This run uses the ASAP7 PDK with modified .lib files. The gates' delay, capacitance and power values were changed, so the results differ from those of the original ASAP7. The other PDK files (.lef, .gds, wire RC) are unchanged.

## src/rtl/rv32i_types.sv

```systemverilog
// Shared RV32I types: machine word and the cache controller state encoding.
package rv32i_types;

  typedef logic [31:0] rv32i_word;

  typedef enum logic [1:0] {
    IDLE,
    CHECK,
    WRITEBACK,
    ALLOCATE
  } cache_ctrl_state_t;

endpackage

```

## src/rtl/mux2.sv

```systemverilog
// Generic two-input multiplexer: f = sel ? b : a.
module mux2 #(
  parameter int unsigned width = 32
) (
  input  logic             sel,
  input  logic [width-1:0] a,
  input  logic [width-1:0] b,
  output logic [width-1:0] f
);

  assign f = sel ? b : a;

endmodule

```

## src/rtl/cache_control.sv

```systemverilog
// Sequencing FSM for the 2-way, 8-set, 32-byte-line cache: hit handling,
// dirty-victim writeback and line allocation against physical memory.
module cache_control
  import rv32i_types::*;
#(
  parameter int unsigned s_offset = 5,
  parameter int unsigned s_index  = 3,
  parameter int unsigned s_tag    = 32 - s_offset - s_index
) (
  input  logic             clk,
  input  logic             rst,
  input  rv32i_word        mem_address,
  input  logic             mem_read,
  input  logic             mem_write,
  output logic             mem_resp,
  input  logic             hit_control,
  input  logic             dirty_bit,
  input  logic [s_tag-1:0] tag_array_out,
  output logic             data_read,
  output logic             tag_read,
  output logic             valid_read,
  output logic             dirty_read,
  output logic             lru_read,
  output logic             data_write,
  output logic             force_data_write,
  output logic             force_data_read,
  output logic             lru_load,
  output logic             tag_load,
  output logic             valid_load,
  output logic             dirty_load,
  output logic             dirty_in,
  output logic             dirty_load_sel,
  output logic             pmem_read,
  output logic             pmem_write,
  input  logic             pmem_resp,
  output rv32i_word        pmem_address
);

  cache_ctrl_state_t state_q, state_d;
  rv32i_word         line_address;
  rv32i_word         victim_address;
  logic              req;

  assign req            = mem_read | mem_write;
  assign line_address   = {mem_address[31:s_offset], {s_offset{1'b0}}};
  assign victim_address = {tag_array_out, mem_address[s_offset+s_index-1:s_offset],
                           {s_offset{1'b0}}};

  mux2 #(
    .width(32)
  ) u_pmem_address_mux (
    .sel(state_q == WRITEBACK),
    .a  (line_address),
    .b  (victim_address),
    .f  (pmem_address)
  );

  always_ff @(posedge clk) begin
    if (rst) begin
      state_q <= IDLE;
    end else begin
      state_q <= state_d;
    end
  end

  always_comb begin
    state_d          = state_q;
    data_read        = 1'b1;
    tag_read         = 1'b1;
    valid_read       = 1'b1;
    dirty_read       = 1'b1;
    lru_read         = 1'b1;
    mem_resp         = 1'b0;
    data_write       = 1'b0;
    force_data_write = 1'b0;
    force_data_read  = 1'b0;
    lru_load         = 1'b0;
    tag_load         = 1'b0;
    valid_load       = 1'b0;
    dirty_load       = 1'b0;
    dirty_in         = 1'b0;
    dirty_load_sel   = 1'b0;
    pmem_read        = 1'b0;
    pmem_write       = 1'b0;

    unique case (state_q)
      IDLE: begin
        if (req) state_d = CHECK;
      end
      CHECK: begin
        // A request withdrawn during a miss falls back to IDLE silently.
        if (!req) begin
          state_d = IDLE;
        end else if (hit_control) begin
          mem_resp = 1'b1;
          lru_load = 1'b1;
          state_d  = IDLE;
          // Simultaneous read and write resolves as a write.
          if (mem_write) begin
            data_write     = 1'b1;
            dirty_load     = 1'b1;
            dirty_in       = 1'b1;
            dirty_load_sel = 1'b0;
          end
        end else if (dirty_bit) begin
          state_d = WRITEBACK;
        end else begin
          state_d = ALLOCATE;
        end
      end
      WRITEBACK: begin
        pmem_write      = 1'b1;
        force_data_read = 1'b1;
        if (pmem_resp) state_d = ALLOCATE;
      end
      ALLOCATE: begin
        pmem_read = 1'b1;
        if (pmem_resp) begin
          force_data_write = 1'b1;
          tag_load         = 1'b1;
          valid_load       = 1'b1;
          dirty_load       = 1'b1;
          dirty_in         = 1'b0;
          dirty_load_sel   = 1'b1;
          state_d          = CHECK;
        end
      end
      default: state_d = IDLE;
    endcase
  end

endmodule

```

## config.mk

```make
export PLATFORM = asap7
export DESIGN_NAME = cache_control
export DESIGN_NICKNAME = d
export VERILOG_FILES = /design/src/rtl/rv32i_types.sv /design/src/rtl/mux2.sv /design/src/rtl/cache_control.sv
export SDC_FILE = /design/constraint.sdc
export NUM_CORES = 1
export LEC_CHECK = 0
export BC_NLDM_LIB_FILES = /design/modified/asap7sc7p5t_AO_RVT_FF_nldm_211120.lib /design/modified/asap7sc7p5t_INVBUF_RVT_FF_nldm_220122.lib /design/modified/asap7sc7p5t_OA_RVT_FF_nldm_211120.lib /design/modified/asap7sc7p5t_SIMPLE_RVT_FF_nldm_211120.lib /design/modified/asap7sc7p5t_SEQ_RVT_FF_nldm_220123.lib
export BUFFER_PORTS_ARGS = -buffer_cell BUFx2_ASAP7_75t_R
export CAP_MARGIN = 20
export CORE_MARGIN = 1.5
export CORE_UTILIZATION = 29
export CORNER = BC
export DETAILED_ROUTE_END_ITERATION = 16
export PLACE_DENSITY = 0.78
export SYNTH_ARGS = -nofsm -noshare
export SYNTH_HDL_FRONTEND = slang
export SYNTH_HIERARCHICAL = 1
export SYNTH_MINIMUM_KEEP_SIZE = 0
export SYNTH_SLANG_ARGS = --single-unit
```

## constraint.sdc

```tcl
# times in ps, capacitances in fF
create_clock -name clk -period 115 [get_ports clk]
set_input_delay 23 -clock clk [delete_from_list [all_inputs] [get_ports clk]]
set_output_delay 23 -clock clk [all_outputs]
set_load 3 [all_outputs]
```

## asap7_excerpts/config.mk

```make
# From asap7/config.mk (excerpt)
# The design's config.mk overrides what is set with ?=.
export DONT_USE_CELLS          = *x1p*_ASAP7* *xp*_ASAP7*
export DONT_USE_CELLS          += SDF* ICG*
export IO_PLACER_H             ?= M4
export IO_PLACER_V             ?= M5
export PLACE_DENSITY ?= 0.60
export MIN_ROUTING_LAYER       ?= M2
export MIN_CLK_ROUTING_LAYER   ?= M4
export MAX_ROUTING_LAYER       ?= M7
```

## asap7_excerpts/tech.lef

```lef
# From asap7/lef/asap7_tech_1x_201209.lef (excerpt)
LAYER M2
  TYPE ROUTING ;
  DIRECTION HORIZONTAL ;
  WIDTH 0.018 ;
  PITCH 0.045 0.036 ;
END M2
LAYER M3
  TYPE ROUTING ;
  DIRECTION VERTICAL ;
  PITCH 0.036 ;
  WIDTH 0.018 ;
END M3
LAYER M4
  TYPE ROUTING ;
  DIRECTION HORIZONTAL ;
  PITCH 0.048 ;
  WIDTH 0.024 ;
END M4
LAYER M5
  TYPE ROUTING ;
  DIRECTION VERTICAL ;
  PITCH 0.048 ;
  WIDTH 0.024 ;
END M5
LAYER M6
  TYPE ROUTING ;
  DIRECTION HORIZONTAL ;
  PITCH 0.064 ;
  WIDTH 0.032 ;
END M6
LAYER M7
  TYPE ROUTING ;
  DIRECTION VERTICAL ;
  PITCH 0.064 ;
  WIDTH 0.032 ;
  TYPE ROUTING ;
  DIRECTION VERTICAL ;
END M7
# From asap7/lef/asap7sc7p5t_28_R_1x_220121a.lef (excerpt)
SITE asap7sc7p5t
  CLASS CORE ;
  SIZE 0.054 BY 0.270 ;
END asap7sc7p5t
```

## asap7_excerpts/setRC.tcl

```tcl
# From asap7/setRC.tcl (excerpt)
# kohm/um and fF/um, for estimates until the routed wires are extracted.
set_layer_rc -layer M2 -resistance 4.62311E-02 -capacitance 1.84542E-01
set_layer_rc -layer M3 -resistance 3.63251E-02 -capacitance 1.53955E-01
set_layer_rc -layer M4 -resistance 2.03083E-02 -capacitance 1.89434E-01
set_layer_rc -layer M5 -resistance 1.93005E-02 -capacitance 1.71593E-01
set_layer_rc -layer M6 -resistance 1.18619E-02 -capacitance 1.76146E-01
set_layer_rc -layer M7 -resistance 1.25311E-02 -capacitance 1.47030E-01
set_wire_rc -signal -resistance 3.23151E-02 -capacitance 1.73323E-01
set_wire_rc -clock -resistance 5.13971E-02 -capacitance 1.44549E-01
```

## asap7_excerpts/modified/cells.lib

```liberty
/* Modified .lib (not the original ASAP7 values) */
/* An excerpt, not the whole library; the values are the modified ones that the flow read. Cells:
   for some kinds of gate, the type with the most total area after synthesis of run 1. Some cells of
   the worst setup path after layout of run 1 are included. Delay tables are given for some arcs of
   that path, cut to the rows and columns near its slews and loads. Of an arc's conditions, only
   those that set its delay on the path are kept. The other tables are samples, cut to their first
   index points. All files have the units and conditions of the first. Other cells, attributes and
   tables are omitted. */
/* /design/modified/asap7sc7p5t_AO_RVT_FF_nldm_211120.lib (modified) */
library (asap7sc7p5t_AO_RVT_FF_nldm_211120) {
  delay_model : table_lookup;
  capacitive_load_unit (1,ff);
  leakage_power_unit : "1pW";
  time_unit : "1ps";
  voltage_unit : "1V";
  input_threshold_pct_fall : 50;
  input_threshold_pct_rise : 50;
  nom_voltage : 0.77;
  output_threshold_pct_fall : 50;
  output_threshold_pct_rise : 50;
  slew_lower_threshold_pct_fall : 10;
  slew_lower_threshold_pct_rise : 10;
  slew_upper_threshold_pct_fall : 90;
  slew_upper_threshold_pct_rise : 90;
  lu_table_template (delay_template_7x7_x1) {
    variable_1 : input_net_transition;
    variable_2 : total_output_net_capacitance;
  }
  power_lut_template (power_template_7x7_x1) {
    variable_1 : input_transition_time;
    variable_2 : total_output_net_capacitance;
  }
  cell (AO21x1_ASAP7_75t_R) {
    area : 0.08748;
    leakage_power () {
      value : 202.577;
    }
    pin (Y) {
      direction : output;
      function : "(A1 * A2) + (B)";
      timing () {
        related_pin : "B";
        timing_sense : positive_unate;
        timing_type : combinational;
        when : "(!A1 * A2)";
        cell_fall (delay_template_7x7_x1) {
          index_1 ("5, 10");
          index_2 ("0.72, 1.44");
          values ( \
            "8.99154, 10.3013", \
            "9.66042, 10.9712" \
          );
        }
      }
      internal_power () {
        related_pin : "B";
        when : "(!A1 * !A2)";
        rise_power (power_template_7x7_x1) {
          index_1 ("5, 10");
          index_2 ("0.72, 1.44, 2.88");
          values ( \
            "0.134528, 0.140857, 0.146345", \
            "0.128069, 0.133276, 0.138957" \
          );
        }
      }
    }
    pin (A1) {
      direction : input;
      capacitance : 0.626208;
    }
    pin (A2) {
      direction : input;
      capacitance : 0.640515;
    }
    pin (B) {
      direction : input;
      capacitance : 0.640808;
    }
  }
}
/* /design/modified/asap7sc7p5t_INVBUF_RVT_FF_nldm_220122.lib (modified) */
library (asap7sc7p5t_INVBUF_RVT_FF_nldm_211120) {
  lu_table_template (delay_template_7x7_x1) {
    variable_1 : input_net_transition;
    variable_2 : total_output_net_capacitance;
  }
  power_lut_template (power_template_7x7_x1) {
    variable_1 : input_transition_time;
    variable_2 : total_output_net_capacitance;
  }
  cell (BUFx3_ASAP7_75t_R) {
    area : 0.08748;
    pin (Y) {
      direction : output;
      function : "A";
      timing () {
        related_pin : "A";
        timing_sense : positive_unate;
        timing_type : combinational;
        cell_fall (delay_template_7x7_x1) {
          index_1 ("5, 10");
          index_2 ("1.44, 2.88, 5.76");
          values ( \
            "12.2971, 13.9236, 16.6671", \
            "13.9271, 15.5548, 18.2915" \
          );
        }
      }
    }
    pin (A) {
      direction : input;
      capacitance : 0.693513;
    }
  }
  cell (BUFx6f_ASAP7_75t_R) {
    area : 0.1458;
    leakage_power () {
      value : 652.325;
    }
    pin (Y) {
      direction : output;
      function : "A";
      internal_power () {
        related_pin : "A";
        rise_power (power_template_7x7_x1) {
          index_1 ("5, 10");
          index_2 ("2.88, 5.76, 11.52");
          values ( \
            "0.650243, 0.676812, 0.708173", \
            "0.634348, 0.659401, 0.68177" \
          );
        }
      }
    }
    pin (A) {
      direction : input;
      capacitance : 1.33316;
    }
  }
  cell (INVx2_ASAP7_75t_R) {
    area : 0.05832;
    leakage_power () {
      value : 92.63;
    }
    pin (Y) {
      direction : output;
      function : "!A";
      timing () {
        related_pin : "A";
        timing_sense : negative_unate;
        timing_type : combinational;
        cell_fall (delay_template_7x7_x1) {
          index_1 ("10, 20, 40");
          index_2 ("1.44, 2.88");
          values ( \
            "4.13579, 5.69819", \
            "5.2006, 7.28578", \
            "6.52659, 9.34457" \
          );
        }
      }
    }
    pin (A) {
      direction : input;
      capacitance : 1.24122;
    }
  }
}
/* /design/modified/asap7sc7p5t_OA_RVT_FF_nldm_211120.lib (modified) */
library (asap7sc7p5t_OA_RVT_FF_nldm_211120) {
  lu_table_template (delay_template_7x7_x1) {
    variable_1 : input_net_transition;
    variable_2 : total_output_net_capacitance;
  }
  cell (OA211x2_ASAP7_75t_R) {
    area : 0.11664;
    leakage_power () {
      value : 177.989;
    }
    pin (Y) {
      direction : output;
      function : "(A1 * B * C) + (A2 * B * C)";
      timing () {
        related_pin : "A1";
        timing_sense : positive_unate;
        timing_type : combinational;
        cell_rise (delay_template_7x7_x1) {
          index_1 ("5, 10, 20");
          index_2 ("1.44, 2.88, 5.76");
          values ( \
            "18.391, 21.1313, 25.6572", \
            "19.7398, 22.3891, 26.9368", \
            "22.3365, 25.0502, 29.5807" \
          );
        }
      }
    }
    pin (A1) {
      direction : input;
      capacitance : 0.514108;
    }
    pin (A2) {
      direction : input;
      capacitance : 0.541898;
    }
    pin (B) {
      direction : input;
      capacitance : 0.415166;
    }
    pin (C) {
      direction : input;
      capacitance : 0.424898;
    }
  }
}
/* /design/modified/asap7sc7p5t_SIMPLE_RVT_FF_nldm_211120.lib (modified) */
library (asap7sc7p5t_SIMPLE_RVT_FF_nldm_250407) {
  lu_table_template (delay_template_7x7) {
    variable_1 : input_net_transition;
    variable_2 : total_output_net_capacitance;
  }
  power_lut_template (power_template_7x7) {
    variable_1 : input_transition_time;
    variable_2 : total_output_net_capacitance;
  }
  cell (AND2x2_ASAP7_75t_R) {
    area : 0.08748;
    cell_leakage_power : 170.898;
    leakage_power () {
      value : 170.898;
    }
    pin (Y) {
      direction : output;
      function : "(A * B)";
      timing () {
        related_pin : "A";
        timing_sense : positive_unate;
        timing_type : combinational;
        cell_fall (delay_template_7x7) {
          index_1 ("5, 10, 20");
          index_2 ("1.44, 2.88");
          values ( \
            "9.61279, 11.0793", \
            "10.7184, 12.185", \
            "12.8802, 14.3475" \
          );
        }
      }
      internal_power () {
        related_pin : "B";
        rise_power (power_template_7x7) {
          index_1 ("5, 10, 20");
          index_2 ("1.44, 2.88, 5.76");
          values ( \
            "0.565925, 0.584823, 0.603013", \
            "0.557367, 0.573886, 0.593916", \
            "0.546598, 0.556815, 0.578271" \
          );
        }
      }
    }
    pin (A) {
      direction : input;
      capacitance : 0.463732;
    }
    pin (B) {
      direction : input;
      capacitance : 0.473149;
    }
  }
  cell (AND2x4_ASAP7_75t_R) {
    area : 0.1458;
    pin (Y) {
      direction : output;
      function : "(A * B)";
      timing () {
        related_pin : "A";
        timing_sense : positive_unate;
        timing_type : combinational;
        cell_fall (delay_template_7x7) {
          index_1 ("5, 10, 20");
          index_2 ("5.76, 11.52");
          values ( \
            "10.727, 13.2079", \
            "11.8313, 14.3137", \
            "13.9773, 16.4622" \
          );
        }
      }
    }
    pin (A) {
      direction : input;
      capacitance : 0.925198;
    }
    pin (B) {
      direction : input;
      capacitance : 0.891586;
    }
  }
  cell (NOR2x1_ASAP7_75t_R) {
    area : 0.08748;
    cell_leakage_power : 102.755;
    leakage_power () {
      value : 102.755;
    }
    pin (Y) {
      direction : output;
      function : "(!A * !B)";
      timing () {
        related_pin : "A";
        timing_sense : negative_unate;
        timing_type : combinational;
        cell_rise (delay_template_7x7) {
          index_1 ("5, 10, 20");
          index_2 ("0.72, 1.44, 2.88");
          values ( \
            "6.6585, 8.51233, 12.1382", \
            "7.85451, 9.76751, 13.4115", \
            "9.39535, 11.6762, 15.7253" \
          );
        }
      }
    }
    pin (A) {
      direction : input;
      capacitance : 1.08944;
    }
    pin (B) {
      direction : input;
      capacitance : 1.10419;
    }
  }
  cell (OR4x1_ASAP7_75t_R) {
    area : 0.10206;
    cell_leakage_power : 118.825;
    leakage_power () {
      value : 118.825;
    }
    pin (Y) {
      direction : output;
      function : "(A) + (B) + (C) + (D)";
      timing () {
        related_pin : "A";
        timing_sense : positive_unate;
        timing_type : combinational;
        cell_rise (delay_template_7x7) {
          index_1 ("5, 10");
          index_2 ("0.72, 1.44");
          values ( \
            "7.04837, 8.50367", \
            "8.05546, 9.51251" \
          );
        }
      }
    }
    pin (A) {
      direction : input;
      capacitance : 0.591237;
    }
    pin (B) {
      direction : input;
      capacitance : 0.552281;
    }
    pin (C) {
      direction : input;
      capacitance : 0.551101;
    }
    pin (D) {
      direction : input;
      capacitance : 0.567399;
    }
  }
  cell (TIEHIx1_ASAP7_75t_R) {
    area : 0.04374;
    cell_leakage_power : 1.93726;
    leakage_power () {
      value : 1.93726;
    }
    pin (H) {
      direction : output;
      function : "1";
    }
  }
}
/* /design/modified/asap7sc7p5t_SEQ_RVT_FF_nldm_220123.lib (modified) */
library (asap7sc7p5t_SEQ_RVT_FF_nldm_220123) {
  lu_table_template (delay_template_7x7) {
    variable_1 : input_net_transition;
    variable_2 : total_output_net_capacitance;
  }
  cell (DFFHQNx1_ASAP7_75t_R) {
    area : 0.2916;
    leakage_power () {
      value : 361.675;
    }
    pin (QN) {
      direction : output;
      function : "IQN";
    }
    pin (CLK) {
      direction : input;
      capacitance : 0.454149;
    }
    pin (D) {
      direction : input;
      capacitance : 0.540574;
    }
    ff (IQN,IQNN) {
      clocked_on : "CLK";
      next_state : "!D";
    }
  }
  cell (DFFHQNx2_ASAP7_75t_R) {
    area : 0.30618;
    pin (QN) {
      direction : output;
      function : "IQN";
      timing () {
        related_pin : "CLK";
        timing_sense : non_unate;
        timing_type : rising_edge;
        cell_rise (delay_template_7x7) {
          index_1 ("5, 10, 20");
          index_2 ("1.44, 2.88");
          values ( \
            "33.4662, 36.7428", \
            "34.7981, 38.0726", \
            "36.9977, 40.2718" \
          );
        }
      }
    }
    pin (CLK) {
      direction : input;
      capacitance : 0.454104;
    }
    pin (D) {
      direction : input;
      capacitance : 0.540751;
    }
    ff (IQN,IQNN) {
      clocked_on : "CLK";
      next_state : "!D";
    }
  }
}
```

# results with the modified .lib
After elaboration in Yosys (flattened, before gate mapping)

Cells that the tools add are included.

Output and inout port bits: 49
Flip-flop bits (word level): 2
Input bits: 63
Logic and storage cells: 30

Bitwise logic cells: 1
Equality and inequality tests: 6
Reductions and logical operators: 2
Mux-type cells: 20

Operator list:

| kind                                                                  | number |
|---|---|
| 32-bit two-way mux                                                    | 1 |
| 1-bit two-way mux                                                     | 12 |
| 2-bit two-way mux                                                     | 5 |
| 2-bit one-hot mux with 4 select lines                                 | 1 |
| 2-bit != test, second input constant                                  | 3 |
| 2-bit equality test, second input constant                            | 2 |
| 3-bit AND reduction                                                   | 1 |
| 2-bit by 1-bit equality test with 1-bit output, second input constant | 1 |
| 2-bit logical NOT                                                     | 1 |
| 1-bit one-hot mux with 2 select lines                                 | 1 |
| 1-bit bitwise OR                                                      | 1 |

Depth between registers and ports, before layout

Gate-level depths: netlist of run 1.

Word-level depth: 4
Mapped depth: 5
Mapped depth without buffers: 4

By module

Netlist of run 1, hierarchy kept.

Modules (own cells, without submodules):

| module        | cells each | instances | area an instance (um^2) | sequential area each (um^2) |
|---|---|---|---|---|
| mux2          | 71         | 1         | 6.634                   | 0.000 |
| cache_control | 32         | 1         | 3.164                   | 0.583 |

Worst setup path after synthesis of run 1

OpenSTA, ideal clock, no wires.

Path kind: flip-flop to output port
Start: reg state_q[1]
End: out pmem_address[31]
Arrival: 105.7 ps
Path slack: -13.7 ps
Path buffers: 1
Cell stages (with the launch flop): 6
Required time: 92.0 ps
Cells stage by stage: DFFHQNx1 INVx1 AND2x2 INVx2 BUFx6f AO21x1

Longest elaborated chain between the ends: 2

RTL lines:

| item                   | RTL line            | source |
|---|---|---|
| from (decl)            | cache_control.sv:39 | `cache_ctrl_state_t state_q, state_d;` |
| from (signal assigned) | cache_control.sv:62 | `state_q <= state_d;` |
| 2-bit equality test    | cache_control.sv:52 | `.sel(state_q == WRITEBACK),` |
| 32-bit two-way mux     | mux2.sv:11          | `assign f = sel ? b : a;` |
| to (decl)              | cache_control.sv:36 | `output rv32i_word pmem_address` |

Every way passes these cells.

Worst setup path in the final report of run 1

Ends and elaborated chain as after synthesis.

The excerpt's cells in the synthesized netlist of run 1

Cells by type:

| cell type       | number | area of all instances (um^2) |
|---|---|---|
| AND2x2          | 34     | 2.974 |
| AO21x1          | 27     | 2.362 |
| BUFx6f          | 6      | 0.875 |
| DFFHQNx1        | 2      | 0.583 |
| NOR2x1          | 3      | 0.262 |
| AND2x4          | 1      | 0.146 |
| INVx2           | 2      | 0.117 |
| OA211x2         | 1      | 0.117 |
| OR4x1           | 1      | 0.102 |
| TIEHIx1         | 1      | 0.044 |
| other types (9) | 25     | 2.216 |
| all cells       | 103    | 9.798 |

Worst setup path after layout of run 1, arc by arc

With extracted wires. A load is pins plus wire; the timer also models wire resistance, so a delay can differ from the table's value at that load.

Path kind: flip-flop to output port
Clock arrival at the launching flip-flop: 24.2 ps

Arc by arc:

| cell type | pins      | edge in and out | wire delay to the input (ps) | input slew (ps) | output load (fF) | arc delay (ps) | output arrival (ps) |
|---|---|---|---|---|---|---|---|
| DFFHQNx2  | CLK -> QN | rise -> rise    | 0.0                          | 5.2             | 2.61             | 36.2           | 60.4 |
| INVx2     | A -> Y    | rise -> fall    | 0.1                          | 16.3            | 2.73             | 6.4            | 66.9 |
| AND2x4    | A -> Y    | fall -> fall    | 0.2                          | 8.1             | 7.37             | 11.8           | 78.8 |
| BUFx3     | A -> Y    | fall -> fall    | 0.8                          | 9.1             | 2.51             | 14.8           | 94.4 |
| AND2x2    | A -> Y    | fall -> fall    | 0.2                          | 7.7             | 0.70             | 9.5            | 104.0 |
| AO21x1    | B -> Y    | fall -> fall    | 0.1                          | 3.5             | 0.80             | 8.9            | 113.0 |
| BUFx3     | A -> Y    | fall -> fall    | 0.1                          | 4.6             | 3.14             | 13.9           | 126.9 |

Arrival: 127.3 ps
Required time: 92.0 ps
Path slack: -35.3 ps

# results with the modified .lib
==> results of run 1 <==
worst max-delay path, delay by kind of cell (launching register included):
| family | cells | cell delay [ps] |
|---|---|---|
| flops | 1 | 36 |
| compound gates | 1 | 9 |
| simple gates | 2 | 21 |
| buf+inv | 3 | 35 |
stage by stage:
stage / hold slack, ps / instances
after CTS: 5.57 / 252
after global routing: 5.65 / 253
after detailed placement: 31.1 / 248
after floorplan: 18.4 / 116
after global placement: 31.3 / 248
final: 6.02 / 253
cell usage after synthesis:
library cell / count
AND2x2: 34
AO21x1: 27
BUFx2: 11
AO21x2: 7
BUFx6f: 6
NOR2x1: 3
DFFHQNx1: 2
INVx2: 2
AND2x4: 1
AND3x1: 1
AO32x1: 1
AOI21x1: 1
AOI221x1: 1
INVx1: 1
OA211x2: 1
OR3x1: 1
OR4x1: 1
TIEHIx1: 1
TIELOx1: 1
power groups by stage:
| stage | Combinational, mW | Clock, mW | Sequential [mW] |
|---|---|---|---|
| floorplan | 0.175 | 0 | 0.0316 |
| global placement | 0.266 | 0 | 0.0294 |
| detailed placement | 0.267 | 0 | 0.0294 |
| CTS | 0.314 | 0.0488 | 0.0300 |
| global route | 0.327 | 0.0492 | 0.0302 |
| finish | 0.316 | 0.0480 | 0.0299 |
worst min-delay path by stage:
stage	depth (start not counted)	end	slack, ps
4_1_cts	2	state_q[1]	6
5_1_grt	2	state_q[1]	6
2_1_floorplan	1	state_q[1]	18
3_3_place_gp	2	state_q[1]	31
3_5_place_dp	2	state_q[1]	31
6_report	2	state_q[1]	6
what timing repair did:
item | in CTS | in global routing
gates resized for setup | 74 | 3
setup buffers | 0 | 1
pin swaps | 2 | 0
setup endpoints to repair | 39 | 39
cloned | 1 | 0
cell families after synthesis:
kind of cell           synth area share
AO/OA/AOI/OAI                     0.371
buffers and inverters             0.188
flip-flops                       0.0595
other                           0.00893
AND/OR/NAND/NOR                   0.374
metal layers:
metal	wire, um	GRT usage	up-vias	share of wire
M1	-	-	536	-
M2	121	0.108	609	0.29
M3	182	0.128	115	0.43
M4	62	0.0380	58	0.15
M5	55	0.0451	2	0.13
M6	0	0	2	0
M7	0	0	-	0
area by class of cell:
type / instances / area (um^2) / area share
tie cells: 15 / 0.656 / 0.0297
well taps: 42 / 1.22 / 0.0555
flip-flops and latches: 2 / 0.612 / 0.0277
inverters: 3 / 0.262 / 0.0119
multi-input cells: 80 / 9.20 / 0.417
repair buffers: 108 / 9.90 / 0.448
clock buffers: 3 / 0.219 / 0.00991
==> reports/metrics.csv, run 1 <==
stage,metric,value,unit
clock_network,htreeDepth,1,
sta,hold_viol,0,
sta,finalSetupViolCount,39,
power_and_ir_drop,seqPwrFrac,0.076,
cells_and_area,layout_common_cells,"BUFx2 (68), AO21x2 (28), AND2x4 (27)",
status,violations,setup timing,
hold_path,hp-start,rst,
yosys,syn_avg_cell_area,0.0951,um^2
place,place_hpwl,367,um
power_and_ir_drop,p_total,394,uW
setup_path,ff2ff_path_depth,5,
detailed_routing,routedWlPerCell,1.67,um
setup_path,ff2ff_setup_slack,18,ps
yosys,synth.yosys.seq_area_share,0.0595,
place,port_buffers,96,
clock_network,clock_latency,24,ps
yosys,yosysTopAreaCell,AND2x2,
yosys,syn_area,9.80,um^2
sta,setup_ws,-35.3,ps
setup_path,crit_chain,INVx2 > AND2x4 > BUFx3 > AND2x2 > AO21x1 > BUFx3,
setup_path,worst_path_most_repeated_cell,BUFx3,
detailed_routing,wl,422,um
setup_path,r2r_start,state_q[1],
clock_network,ctsLongestPathBuffers,2,
cells_and_area,final_common_cell,BUFx2,
cells_and_area,nets,276,
setup_path,cp-start-kind,flip-flop,
power_and_ir_drop,p_switching,143,uW
clock_network,cts_buffers,3,
yosys,synth_cell_types,19,
clock_network,cts.sinks,2,
global_routing,grt_pass1_wl,646,um
power_and_ir_drop,swShare,0.364,
cells_and_area,syn2layout_area_growth,125,%
cells_and_area,final_util,0.674,
cells_and_area,reg_top3,state_q: 2 flops,
yosys,synth_top_area_frac,0.304,
sta,skew,0.468,ps
power_and_ir_drop,vdd_drop_max,9.41,mV
cells_and_area,fin_area,22.1,um^2
power_and_ir_drop,p_per_area,17800,nW/um^2
cells_and_area,fillers,211,
clock_network,clk_pin_slew,5,ps
sta,slew_violations,0,
yosys,synthTopCellsByArea,"AND2x2 (30%), AO21x1 (24%), BUFx6f (8.9%), BUFx2 (8.2%), AO21x2 (7.3%)",
setup_path,path_class,flip-flop to output port,
setup_path,worstReg2RegEnd,state_q[0],
yosys,syn_inst,103,
power_and_ir_drop,p_leak,37.7,nW
status,status,"finished, violations left",
sta,finalCriticalPeriod,150,ps
floorplanning,ios,112,
floorplanning,initial_utilization,0.299,
yosys,synth_seq_cells,2,
hold_path,min-delay-path-class,input pin to flip-flop,
floorplanning,die_w,8.81,um
setup_path,worstSetupEndpoint,pmem_address[31],
clock_network,ctsHoldBuffers,0,
detailed_routing,vias_per_cell,5.23,
power_and_ir_drop,combPwrFrac,0.802,
setup_path,crit_path_end_kind,output port,
global_routing,grt_pass1_vias,1377,
sta,post-route-period-util,1.31,
setup_path,startpoint,state_q[1],
setup_path,path_max_fanout,6,
setup_path,cp_slowest_stage_delay,36,ps
detailed_routing,via_count,1322,
global_routing,grt_use_total,0.0645,
sta,tightestPinTransition,27.8,ps
detailed_routing,drc,0,
yosys,yosys_warnings,33,
sta,max_freq,6650,MHz
global_routing,grt_overflow,0,
setup_path,critPathArrivalTime,127,ps
place,routabilityCongestion,0.523,
cells_and_area,drive_above_1_share,0.858,
floorplanning,core,32.8,um^2
cells_and_area,top_register,state_q,
cells_and_area,largest_reg_flops,2,
power_and_ir_drop,clkPwrFrac,0.122,
global_routing,grt_max_degree,33,
detailed_routing,drt_iter0_markers,11,
detailed_routing,antenna_violating_nets_post_route,0,
flow_run,drv_cap,0,
detailed_routing,drtPass1Iterations,2,
place,placed_area,19.9,um^2
clock_network,cts-root-buf,BUFx2,
power_and_ir_drop,internal-power,251,uW
clock_network,tritoncts,built,
setup_path,crit_required,92,ps
sta,relSlewSlack,0.913,
cells_and_area,n_antenna_cell,0,
place,dp_slack,-13.4,ps
floorplanning,rows,21,
setup_path,crit_path_top_delay_cell,DFFHQNx2,
floorplanning,fp.dieH,8.81,um
floorplanning,die_area,77.7,um^2
sta,rsz0062_at_grt,yes,
sta,setup_tns,-1255,ps
No activity file was read; power rests on OpenSTA's default activity.
==> run 2, diff against run 1 <==
--- a/config.mk
+++ b/config.mk
@@ -13,6 +13,7 @@
 export CORNER = BC
 export DETAILED_ROUTE_END_ITERATION = 16
 export PLACE_DENSITY = 0.78
+export SETUP_SLACK_MARGIN = 5.0
 export SYNTH_ARGS = -nofsm -noshare
 export SYNTH_HDL_FRONTEND = slang
 export SYNTH_HIERARCHICAL = 1
# results with the modified .lib
==> reports/metrics.csv, run 2 (same netlist as run 1, synthesis figures left out) <==
stage,metric,value,unit,change
status,status,"finished, violations left",,
status,violations,setup timing,,
global_routing,grt_pass1_wl,659,um,+2.0%
detailed_routing,drc,0,,unchanged
cells_and_area,nets,278,,+0.72%
power_and_ir_drop,swShare,0.352,,-0.0115
place,routabilityCongestion,0.511,,-2.3%
clock_network,cts_buffers,3,,unchanged
sta,hold_viol,0,,unchanged
setup_path,r2r_start,state_q[1],,
clock_network,cts.sinks,2,,unchanged
setup_path,ff2ff_path_depth,5,,unchanged
cells_and_area,final_util,0.717,,+0.0436
sta,relSlewSlack,0.927,,+0.0139
detailed_routing,wl_m2,143,um,+18%
sta,finalCriticalPeriod,151,ps,+1.14 ps
clock_network,ctsHoldBuffers,0,,unchanged
power_and_ir_drop,clkPwrFrac,0.112,,-0.010
sta,holdWs,6.10,ps,+0.0835 ps
global_routing,grt_overflow,0,,unchanged
setup_path,critPathArrivalTime,128,ps,about the same
floorplanning,die_area,77.7,um^2,unchanged
setup_path,crit_path_end_kind,output port,,
cells_and_area,layout_common_cells,"BUFx2 (61), BUFx6f (32), AND2x4 (28), AO21x2 (28), BUFx3 (18)",,
clock_network,clock_latency,24,ps,about the same
hold_path,hp-start,rst,,
power_and_ir_drop,p_per_area,18000,nW/um^2,+0.98%
detailed_routing,wl,438,um,+3.8%
detailed_routing,wl_m3,186,um,+2.2%
hold_path,min_path_cells,2,,unchanged
place,place_hpwl,376,um,+2.7%
global_routing,grt_max_degree,32,,-3.0%
setup_path,cp-start-kind,flip-flop,,
detailed_routing,drtPass1Iterations,4,,+2
cells_and_area,drive_above_1_share,0.859,,+0.00134
setup_path,ff2ff_setup_slack,16,ps,-2 ps
global_routing,grt_use_total,0.0658,,+0.00127
cells_and_area,fillers,177,,-16%
sta,slew_violations,0,,unchanged
floorplanning,core,32.8,um^2,unchanged
power_and_ir_drop,seqPwrFrac,0.068,,-0.008
power_and_ir_drop,p_leak,42.7,nW,+13%
flow_run,drv_cap,0,,unchanged
place,port_buffers,96,,unchanged
hold_path,min_to,state_q[1],,
setup_path,worstReg2RegEnd,state_q[0],,
clock_network,clk_pin_slew,5,ps,about the same
cells_and_area,final_common_cell,BUFx2,,
floorplanning,die_w,8.81,um,unchanged
place,place_inst,249,,+0.40%
detailed_routing,drt_iter0_markers,17,,+6
sta,rsz0062_at_grt,yes,,
cells_and_area,syn2layout_area_growth,140,%,
clock_network,htreeDepth,1,,unchanged
sta,tightestPinTransition,23.3,ps,-4.46 ps
cells_and_area,reg_top3,state_q: 2 flops,,
detailed_routing,routedWlPerCell,1.72,um,+3.0%
place,placed_area,20.1,um^2,+1.3%
floorplanning,rows,21,,unchanged
power_and_ir_drop,p_total,424,uW,+7.5%
sta,finalSetupViolCount,39,,unchanged
sta,setup_ws,-36.4,ps,-1.14 ps
detailed_routing,via_count,1330,,+0.61%
sta,post-route-period-util,1.32,,+0.00989
setup_path,path_max_fanout,4,,-2
cells_and_area,largest_reg_flops,2,,unchanged
setup_path,path_class,flip-flop to output port,,
clock_network,ctsLongestPathBuffers,2,,unchanged
power_and_ir_drop,internal-power,274,uW,+9.4%
floorplanning,initial_utilization,0.299,,unchanged
cells_and_area,fin_area,23.5,um^2,+6.5%
power_and_ir_drop,vdd_drop_max,9.31,mV,-1.0%
detailed_routing,vias_per_cell,5.22,,-0.18%
detailed_routing,antenna_violating_nets_post_route,0,,unchanged
hold_path,min-delay-path-class,input pin to flip-flop,,
global_routing,grt_pass1_vias,1297,,-5.8%
cells_and_area,top_register,state_q,,
power_and_ir_drop,combPwrFrac,0.820,,+0.018
clock_network,tritoncts,built,,
sta,skew,0.590,ps,+0.122 ps
clock_network,cts-root-buf,BUFx2,,
sta,max_freq,6600,MHz,-0.75%
cells_and_area,n_antenna_cell,0,,unchanged
setup_path,crit_required,92,ps,about the same
power_and_ir_drop,p_switching,149,uW,+4.1%
floorplanning,fp.dieH,8.81,um,unchanged
cells_and_area,stdcell_count,255,,+0.79%
detailed_routing,wl_m4,61,um,-1.6%
floorplanning,ios,112,,unchanged
[run 2: cell types whose count changed in the layout (fill, tap and decap cells not counted), moves of 2 or more]
| cell | delta |
|---|---|
| BUFx4f | -2 |
| BUFx2 | -7 |
| BUFx12f | +3 |
| BUFx6f | +9 |
| AND2x2 | -3 |
[run 2: repair_timing]
| action | 4_1_cts | 5_1_grt |
|---|---|---|
| setup buffers | 1 | 2 |
| endpoints found under the setup margin | 39 | 39 |
| pin swaps | 10 | 2 |
| resized for setup | 89 | 17 |
[run 2: worst max path at each step]
stage | start | to | slack (ps) | cells after the start
after floorplan | state_q[0] | mem_resp | -7 | 4
after detailed placement | state_q[0] | mem_resp | -12 | 5
final | state_q[0] | mem_resp | -36 | 5
after CTS | state_q[0] | mem_resp | -37 | 5
after global routing | state_q[1] | pmem_address[26] | -40 | 6
after global placement | state_q[0] | mem_resp | -12 | 5
[run 2: power by group through the flow]
stage / sequential [mW] / clock [mW] / combinational [mW]
global route: 0.0288 / 0.0502 / 0.359
finish: 0.0287 / 0.0476 / 0.347
global placement: 0.0290 / 0 / 0.273
floorplan: 0.0316 / 0 / 0.175
detailed placement: 0.0290 / 0 / 0.274
CTS: 0.0287 / 0.0482 / 0.333
[run 2: critical path: stages (launching register included)]
cell,delay [ps]
DFFHQNx2,36
BUFx6f,15
INVx3,3
AND2x4,9
OA211x2,24
BUFx3,16
[run 2: layout make-up]
class                           count  area, um^2  share of cell area
Timing Repair Buffer              111        11.3               0.479
Sequential cell                     2       0.612              0.0261
Tap cell                           42        1.22              0.0521
Clock buffer                        3       0.219             0.00931
Inverter                            3       0.277              0.0118
Tie cell                           15       0.656              0.0279
Multi-Input combinational cell     79        9.26               0.394
[run 2: per-stage QoR]
stage	setup WS (ps)	setup TNS (ps)
final	-36.4	-1250
after global routing	-39.5	-1380
after CTS	-36.6	-1202
after detailed placement	-12.3	-297
after global placement	-11.9	-286
after floorplan	-6.63	-140
[run 2: metal layers]
layer | vias up | part of all wire | GRT usage
M3 | 123 | 0.42 | 0.126
M1 | 539 | - | -
M2 | 614 | 0.33 | 0.127
M7 | - | 0 | 0
M5 | 0 | 0.11 | 0.0347
M4 | 54 | 0.14 | 0.0354
M6 | 0 | 0 | 0
==> run 3, diff against run 2 <==
--- a/config.mk
+++ b/config.mk
@@ -13,7 +13,7 @@
 export CORNER = BC
 export DETAILED_ROUTE_END_ITERATION = 16
 export PLACE_DENSITY = 0.78
-export SETUP_SLACK_MARGIN = 5.0
+export SETUP_SLACK_MARGIN = 15.0
 export SYNTH_ARGS = -nofsm -noshare
 export SYNTH_HDL_FRONTEND = slang
 export SYNTH_HIERARCHICAL = 1
# results with the modified .lib
==> reports/metrics.csv, run 3 (same netlist as run 1, synthesis figures left out) <==
stage,metric,value,unit,change
clock_network,cts-root-buf,BUFx2,,
cells_and_area,layout_common_cells,"BUFx2 (61), BUFx6f (33), AO21x2 (30)",,
clock_network,cts.sinks,2,,unchanged
setup_path,crit_chain,INVx2 > AND2x6 > INVx5 > AO21x2 > BUFx6f,,
clock_network,tritoncts,built,,
floorplanning,initial_utilization,0.299,,unchanged
setup_path,path_class,flip-flop to output port,,
place,placed_area,20.3,um^2,+0.80%
clock_network,htreeDepth,1,,unchanged
detailed_routing,drtPass1Iterations,3,,-1
detailed_routing,vias_per_cell,5.18,,-0.69%
sta,holdWs,6.10,ps,-0.00847 ps
setup_path,critPathArrivalTime,132,ps,+4 ps
global_routing,grt_pass1_wl,605,um,-8.2%
cells_and_area,n_antenna_cell,0,,unchanged
sta,setup_ws,-39.9,ps,-3.52 ps
cells_and_area,largest_reg_flops,2,,unchanged
sta,finalSetupViolCount,39,,unchanged
place,place_hpwl,361,um,-4.0%
power_and_ir_drop,clkPwrFrac,0.114,,+0.002
power_and_ir_drop,p_leak,43.2,nW,+1.1%
cells_and_area,drive_above_1_share,0.874,,+0.0147
status,violations,setup timing,,
power_and_ir_drop,combPwrFrac,0.819,,about the same
cells_and_area,final_common_cell,BUFx2,,
detailed_routing,routedWlPerCell,1.67,um,-2.7%
place,port_buffers,96,,unchanged
sta,max_freq,6450,MHz,-2.3%
cells_and_area,top_register,state_q,,
power_and_ir_drop,p_per_area,18100,nW/um^2,+0.32%
clock_network,clock_latency,24,ps,about the same
power_and_ir_drop,internal-power,278,uW,+1.3%
detailed_routing,drt_iter0_markers,21,,+4
cells_and_area,nets,279,,+0.36%
detailed_routing,via_count,1326,,-0.30%
floorplanning,die_area,77.7,um^2,unchanged
setup_path,crit_path_top_delay_cell,DFFHQNx2,,
setup_path,path_max_fanout,30,,+26
floorplanning,die_w,8.81,um,unchanged
sta,tightestPinTransition,38.3,ps,+15.0 ps
hold_path,min-delay-path-class,input pin to flip-flop,,
cells_and_area,fillers,187,,+5.6%
detailed_routing,drc,0,,unchanged
place,routabilityCongestion,0.528,,+3.3%
sta,hold_viol,0,,unchanged
detailed_routing,antenna_violating_nets_post_route,0,,unchanged
clock_network,ctsHoldBuffers,0,,unchanged
detailed_routing,wl_m2,119,um,-17%
global_routing,grt_overflow,0,,unchanged
cells_and_area,syn2layout_area_growth,142,%,
sta,slew_violations,0,,unchanged
power_and_ir_drop,seqPwrFrac,0.067,,about the same
clock_network,cts_buffers,3,,unchanged
cells_and_area,fin_area,23.7,um^2,+0.93%
setup_path,critical_path_buf_inv_count,3,,unchanged
detailed_routing,wl_m3,182,um,-2.2%
floorplanning,ios,112,,unchanged
floorplanning,fp.dieH,8.81,um,unchanged
cells_and_area,reg_top3,state_q: 2 flops,,
setup_path,cp_slowest_stage_delay,36,ps,about the same
global_routing,grt_max_degree,31,,-3.1%
power_and_ir_drop,p_total,429,uW,+1.3%
status,status,"finished, violations left",,
power_and_ir_drop,p_switching,151,uW,+1.2%
setup_path,crit_required,92,ps,about the same
setup_path,cpLargestDelayFamily,flip-flops,,
floorplanning,core,32.8,um^2,unchanged
sta,finalCriticalPeriod,155,ps,+3.52 ps
sta,setup_tns,-1388,ps,-138 ps
clock_network,ctsLongestPathBuffers,2,,unchanged
global_routing,grt_use_total,0.0611,,-0.00467
sta,rsz0062_at_grt,yes,,
sta,skew,0.562,ps,-0.0281 ps
detailed_routing,wl_m4,61,um,unchanged
floorplanning,rows,21,,unchanged
sta,post-route-period-util,1.35,,+0.0306
flow_run,drv_cap,0,,unchanged
power_and_ir_drop,vdd_drop_max,8.65,mV,-7.1%
global_routing,grt_pass1_vias,1366,,+5.3%
setup_path,cp-start-kind,flip-flop,,
power_and_ir_drop,swShare,0.352,,about the same
detailed_routing,wl,428,um,-2.3%
sta,relSlewSlack,0.880,,-0.0470
setup_path,crit_path_end_kind,output port,,
clock_network,clk_pin_slew,5,ps,about the same
run 3: cell count changes in the layout (fill, tap and decap cells not counted), sizes merged:
cell | before | now
BUF | 114 | 115
run 3: layer usage:
layer	up-vias	track usage	part of all wire
M1	541	-	-
M5	0	0.0570	0.15
M6	0	0	0
M4	68	0.0370	0.14
M7	-	0	0
M2	598	0.101	0.28
M3	119	0.110	0.43
run 3: final cells by class:
| class | instances | area (um^2) | share of cell area |
|---|---|---|---|
| repair buffers | 112 | 11.4 | 0.482 |
| multi-input cells | 79 | 9.35 | 0.394 |
| well taps | 42 | 1.22 | 0.0516 |
| tie cells | 15 | 0.656 | 0.0277 |
| flip-flops and latches | 2 | 0.612 | 0.0258 |
| inverters | 3 | 0.233 | 0.00983 |
| clock buffers | 3 | 0.219 | 0.00922 |
run 3: per-stage QoR:
stage	worst slack (ps)	util	instances
2_1_floorplan	-6.63	-	116
3_3_place_gp	-12.0	0.620	250
3_5_place_dp	-12.6	0.620	250
4_1_cts	-38.6	0.632	253
5_1_grt	-42.1	0.724	256
6_report	-39.9	0.724	256
run 3: worst paths after layout:
kind	slack (ps)	endpoint	cells past startpoint	from
worst min-delay path	6	state_q[1]	2	rst
worst max register to register	13	state_q[0]	5	state_q[1]
worst max-delay path	-40	pmem_address[20]	5	state_q[1]
worst min register to register	44	state_q[1]	3	state_q[1]
run 3: power groups by stage:
stage	Combinational (mW)	Clock, mW	Sequential, mW
floorplan	0.178	0	0.0316
global placement	0.274	0	0.0291
detailed placement	0.276	0	0.0291
CTS	0.280	0.0495	0.0288
global route	0.363	0.0519	0.0290
finish	0.351	0.0490	0.0287
run 3: worst register-to-register path, delay by kind of cell, from the launching register on:
family | cells | stage delay [ps]
AOI/OAI and AO/OA | 1 | 6
and+or+nand+nor | 1 | 10
DFF | 1 | 36
buffers and inverters | 3 | 43
run 3: repair_timing:
action / in CTS / in global routing
gates resized for setup: 9 / 95
cloned: 0 / 0
setup buffers: 0 / 3
hold endpoints to repair: 0 / 0
setup endpoints to repair: 39 / 40
pin swaps: 1 / 0
